### src/rtl/stream_arb_mux_if.sv
// Stream merge bundle: N input streams plus one output stream.
// Channel count is 2**sel_bits; data is a packed per-channel matrix.
interface stream_arb_mux_if #(
    parameter int data_bits = 8,
    parameter int sel_bits  = 2
);
    localparam int N = 2 ** sel_bits;

    logic [N-1:0]                in_valid;
    logic [N-1:0]                in_ready;
    logic [N-1:0][data_bits-1:0] in_data;
    logic [N-1:0]                in_last;
    logic [N-1:0]                ch_enable;
    logic                        out_valid;
    logic                        out_ready;
    logic [data_bits-1:0]        out_data;
    logic [sel_bits-1:0]         out_sel;
    logic                        out_last;

    // Producer/consumer side that drives the inputs and sinks the output
    modport master (
        output in_valid, in_data, in_last, ch_enable, out_ready,
        input  in_ready, out_valid, out_data, out_sel, out_last
    );

    // Arbiter side
    modport slave (
        input  in_valid, in_data, in_last, ch_enable, out_ready,
        output in_ready, out_valid, out_data, out_sel, out_last
    );
endinterface

### src/rtl/stream_arb_mux.sv
// N:1 stream merge with round-robin or fixed-priority arbitration,
// optional packet lock, and a single registered output stage.
module stream_arb_mux #(
    parameter int data_bits = 8,
    parameter int sel_bits  = 2,
    parameter int rr_mode   = 1,
    parameter int pkt_mode  = 0
) (
    input logic             clk,
    input logic             rst_n,
    stream_arb_mux_if.slave s
);
    localparam int N = 2 ** sel_bits;

    localparam logic [0:0] IDLE   = 1'b0;
    localparam logic [0:0] LOCKED = 1'b1;

    logic [0:0]          state;
    logic [sel_bits-1:0] ptr;
    logic [sel_bits-1:0] lock_ch;
    logic [sel_bits-1:0] gidx;
    logic                gany;
    logic [N-1:0]        req;
    logic [N-1:0]        grant;
    logic                load;
    logic                xfer;
    logic                glast;

    // Pick one channel: locked owner, else first request from ptr or lowest
    always_comb begin
        req  = s.in_valid & s.ch_enable;
        gany = 1'b0;
        gidx = '0;
        if (pkt_mode != 0 && state == LOCKED) begin
            gany = 1'b1;
            gidx = lock_ch;
        end else if (rr_mode != 0) begin
            for (int k = N - 1; k >= 0; k--) begin
                if (req[ptr + sel_bits'(k)]) begin
                    gany = 1'b1;
                    gidx = ptr + sel_bits'(k);
                end
            end
        end else begin
            for (int k = N - 1; k >= 0; k--) begin
                if (req[k]) begin
                    gany = 1'b1;
                    gidx = sel_bits'(k);
                end
            end
        end
        grant = '0;
        if (gany) grant[gidx] = 1'b1;
    end

    // Ready only to the granted channel, only when the output can load
    always_comb begin
        load       = !s.out_valid || s.out_ready;
        s.in_ready = {N{load & rst_n}} & grant;
        xfer       = |(s.in_valid & s.in_ready);
        glast      = s.in_last[gidx];
    end

    // Output register stage; holds while downstream stalls
    always_ff @(posedge clk or negedge rst_n) begin
        if (!rst_n) begin
            s.out_valid <= 1'b0;
            s.out_data  <= '0;
            s.out_sel   <= '0;
            s.out_last  <= 1'b0;
        end else if (load) begin
            s.out_valid <= xfer;
            if (xfer) begin
                s.out_data <= s.in_data[gidx];
                s.out_sel  <= gidx;
                s.out_last <= glast & (pkt_mode != 0);
            end
        end
    end

    // Round-robin pointer moves past the winner (at packet end if locking)
    always_ff @(posedge clk or negedge rst_n) begin
        if (!rst_n) begin
            ptr <= '0;
        end else if (xfer && (pkt_mode == 0 || glast)) begin
            ptr <= gidx + sel_bits'(1);
        end
    end

    // Packet lock: hold the grant from first beat through the last beat
    always_ff @(posedge clk or negedge rst_n) begin
        if (!rst_n) begin
            state   <= IDLE;
            lock_ch <= '0;
        end else if (pkt_mode != 0 && xfer) begin
            case (state)
                IDLE: begin
                    if (!glast) begin
                        state   <= LOCKED;
                        lock_ch <= gidx;
                    end
                end
                LOCKED: begin
                    if (glast) state <= IDLE;
                end
                default: state <= IDLE;
            endcase
        end
    end
endmodule
### src/flat_wrapper.sv
// flat-port wrapper written by rule: the top's interface ports become plain ports
module stream_arb_mux_flat 
#(
    parameter int data_bits = 8,
    parameter int sel_bits  = 2,
    parameter int rr_mode   = 1,
    parameter int pkt_mode  = 0
)
  (clk, rst_n, s_in_valid, s_in_data, s_in_last, s_ch_enable, s_out_ready, s_in_ready, s_out_valid, s_out_data, s_out_sel, s_out_last);
  stream_arb_mux_if #(.data_bits(data_bits), .sel_bits(sel_bits)) s_i ();
  input logic clk;
  input logic rst_n;
  input wire logic [$bits(s_i.in_valid)-1:0] s_in_valid;
  input wire logic [$bits(s_i.in_data)-1:0] s_in_data;
  input wire logic [$bits(s_i.in_last)-1:0] s_in_last;
  input wire logic [$bits(s_i.ch_enable)-1:0] s_ch_enable;
  input wire logic [$bits(s_i.out_ready)-1:0] s_out_ready;
  output wire logic [$bits(s_i.in_ready)-1:0] s_in_ready;
  output wire logic [$bits(s_i.out_valid)-1:0] s_out_valid;
  output wire logic [$bits(s_i.out_data)-1:0] s_out_data;
  output wire logic [$bits(s_i.out_sel)-1:0] s_out_sel;
  output wire logic [$bits(s_i.out_last)-1:0] s_out_last;
  assign s_i.in_valid = s_in_valid;
  assign s_i.in_data = s_in_data;
  assign s_i.in_last = s_in_last;
  assign s_i.ch_enable = s_ch_enable;
  assign s_i.out_ready = s_out_ready;
  assign s_in_ready = s_i.in_ready;
  assign s_out_valid = s_i.out_valid;
  assign s_out_data = s_i.out_data;
  assign s_out_sel = s_i.out_sel;
  assign s_out_last = s_i.out_last;
  stream_arb_mux #(.data_bits(data_bits), .sel_bits(sel_bits), .rr_mode(rr_mode), .pkt_mode(pkt_mode)) u_core (.clk(clk), .rst_n(rst_n), .s(s_i));
endmodule
### config.mk
export PLATFORM = ihp-sg13g2
export DESIGN_NAME = stream_arb_mux_flat
export DESIGN_NICKNAME = d
export VERILOG_FILES = /design/src/rtl/stream_arb_mux_if.sv /design/src/rtl/stream_arb_mux.sv /design/src/flat_wrapper.sv
export SDC_FILE = /design/constraint.sdc
export NUM_CORES = 1
export LEC_CHECK = 0
export BUFFER_PORTS_ARGS = -buffer_cell sg13g2_buf_2
export CORE_MARGIN = 20
export CORE_UTILIZATION = 30
export DETAILED_ROUTE_END_ITERATION = 16
export PLACE_DENSITY_LB_ADDON = 0.15
export SYNTH_ARGS = -nofsm -noshare
export SYNTH_HDL_FRONTEND = slang
export SYNTH_SLANG_ARGS = --single-unit
### constraint.sdc
create_clock -name clk -period 2.1 [get_ports clk]
set_clock_uncertainty 0.05 [all_clocks]
set_input_delay 0.315 -clock clk [delete_from_list [all_inputs] [get_ports clk]]
set_output_delay 0.315 -clock clk [all_outputs]
set_load 0.02 [all_outputs]
==> results.toml <==
[setup_path]
end_kind = "output pin"
path_class = "reg -> out"
cp_slowest_cell = "a221oi_1"
worst-path-max-fanout = 8
cp.arrival_ps = 1320
worstPathCellList = "buf_1 > o21ai_1 > a221oi_1 > nand2b_1 > nor2_1 > buf_2"
cp.required_ps = 1740
critPathLaunchType = "flop"
cpPeakStageDelay_ps = 310

[floorplanning]
io_pins = 63
initial_core_util_pct = 32.0
tap_cells = 0
die_x_um = 116
die_area_um2 = 13500
row_count = 19
core-area_um2 = 5450
fp.dieH_um = 116

[logic_synthesis]
yosysSeqAreaShare_pct = 36.5
yosys.area_share.simple_pct = 22.7
synthCells = 117
ys_ff_latch = 13
avgSynthCellArea_um2 = 14.9
synth-warning-count = 1
ys.flop_type = "dfrbpq_1"
syn-cell-area_um2 = 1750
synth.lib_cells_used.distinct = 25
synth_comb_area_leader = "simple AND/OR/NAND/NOR gates"
synth_xor_area_share_pct = 0
synth_compound_area_share_pct = 20.0
synth_mux_area_share_pct = 8.42
syn-num-nets = 164

[clock_tree]
cts_resized = 0
cts_buffer_depth = 2
hold_buffers = 0
root_buffer = "buf_4"
cts_tree = "done"
postCtsSetupRepairBufs = 0
numCtsBuffers = 3
cts_max_level = 1
clk_pin_slew_worst_paths_ps = 50
insertion_delay_ps = 170
cts.sinks = 13

[global_route]
grt_max_degree = 9
grt_pass1_wl_um = 7010
grt.overflow.total = 0
antenna_found_initial = 0
grtUsageTotal_pct = 4.65
grt_pass1_vias = 1054

[placed_design]
place_congestion = 0.581
numPortBuffers = 57
dp_cells = 175
dpl.hpwl_um = 3870

[sta]
final_max_slew_viol_count = 0
finalSetupViolCount = 0
worst_slew_pin_slew_ps = 371
rsz0062_at_grt = "false"
min_period_over_period_pct = 80.2
fmax_ghz = 0.594
max_slew_margin_pct = 85.2
fin_crit_ps = 1680
hold_viol_final = 0
fin_setup_tns_ps = 0
drv_fanout = 0

[route]
drtIter0Drc = 41
dr.pass1.iters = 6
drc = 0
routed_via_density = 5.54
wl_per_cell_um = 25.9
wl_um = 4640
ant_nets = 0
dr_total_vias = 991

[finish]
antenna_cells = 0
stdcell_count = 179
nFillCells = 372
final_layout_size_suffix_gt1_share_pct = 35.8
layout.nets = 227
area_delta_synth_final_pct = 27.5

[pwr]
ir_drop_mv = 5.74
power.density_nw_per_um2 = 351
p_total_mw = 0.782
leakage_nw = 209

[worst_hold_path]
min_path_type = "reg -> reg"

[outcome]
status = "finished, final reports clean"

[run]
drv_cap = 0
==> synthesized netlist by cell type (3+ instances only) <==
cell / n / share of area [%]
and2_1: 10 / 5.2
buf_4: 3 / 2.5
nand2_1: 17 / 7.1
mux2_1: 7 / 7.3
a221oi_1: 9 / 7.5
a22oi_1: 9 / 5.6
nor2_1: 4 / 1.7
nand2b_1: 3 / 1.6
a21oi_1: 3 / 1.6
o21ai_1: 9 / 4.7
nor2b_1: 4 / 2.1
dfrbpq_1: 13 / 36
inv_1: 9 / 2.8
==> worst max-delay path: cells and delay by family (launching register included) <==
| kind | cells | cell delay, ps |
|---|---|---|
| simple gates | 2 | 270 |
| flops | 1 | 200 |
| compound gates | 2 | 410 |
| buf+inv | 2 | 260 |
==> worst paths after layout <==
check,startpoint,end,slack (ps),cells past startpoint
max in group asynchronous,rst_n,u_core.s.out_data[3]$_DFFE_PN0P_,1370,2
min,u_core.s.out_sel[1]$_DFFE_PN0P_,u_core.s.out_sel[1]$_DFFE_PN0P_,240,2
min reg2reg,u_core.s.out_sel[1]$_DFFE_PN0P_,u_core.s.out_sel[1]$_DFFE_PN0P_,240,2
max reg2reg,u_core.ptr[1]$_DFFE_PN0P_,u_core.s.out_data[2]$_DFFE_PN0P_,590,7
min in group asynchronous,rst_n,u_core.s.out_valid$_DFFE_PN0P_,350,1
max,u_core.ptr[1]$_DFFE_PN0P_,s_in_ready[3],420,6
==> layout by cell type (no fill, tap or decap), drive strengths merged <==
cell type,Yosys,routed
and4,1,1
and2,12,12
buf,9,70
or2,1,1
mux2,8,8
a21oi,3,3
and3,2,2
nor3,2,2
a21o,1,1
nor2b,4,4
o21ai,9,9
nand2,17,17
nand2b,3,3
nor2,4,4
dfrbpq,13,13
a221oi,9,9
inv,9,10
a22oi,9,9
tielo,1,1
==> logic make-up after synthesis <==
| kind of cell | Yosys count |
|---|---|
| other | 1 |
| DFF | 13 |
| muxes | 8 |
| and+or+nand+nor | 46 |
| AOI/OAI and AO/OA | 31 |
| buffers and inverters | 18 |
==> where the power goes <==
part           internal (mW)  switching, mW
combinational          0.112          0.136
clock                 0.0541         0.0521
sequential             0.405         0.0221
==> through the flow <==
stage | util (%) | hold slack [ps] | setup WS, ps | cell area (um^2)
5_1_grt | 40.9 | 268 | 231 | 2230
3_5_place_dp | 40.0 | 226 | 442 | 2180
6_report | 40.9 | 240 | 416 | 2230
4_1_cts | 40.9 | 241 | 408 | 2230
3_3_place_gp | 40.0 | 224 | 471 | 2180
2_1_floorplan | - | 271 | 620 | 1750
==> layout make-up <==
class / instances / area [um^2] / share of cell area [%]
clock buffers: 3 / 43.5 / 1.96
clock inverters: 1 / 5.44 / 0.244
inverters: 9 / 49.0 / 2.20
multi-input cells: 85 / 893 / 40.1
flip-flops and latches: 13 / 637 / 28.6
tie cells: 1 / 7.26 / 0.326
repair buffers: 67 / 591 / 26.6
==> layer usage <==
layer / global-route usage, % / vias up / routed length (um) / part of all wire (%)
Metal5: 0 / - / 0 / 0
Metal4: 0 / 0 / 9 / 0.19
Metal3: 7.58 / 2 / 2070 / 45
Metal1: - / 542 / - / -
Metal2: 11.5 / 447 / 2560 / 55
==> sequential cells by signal, indices dropped and copies added, names as in the netlist <==
signal              flops
u_core.s.out_data       8
u_core.ptr              2
u_core.s.out_sel        2
u_core.s.out_valid      1
No activity file was read; power rests on OpenSTA's default activity.
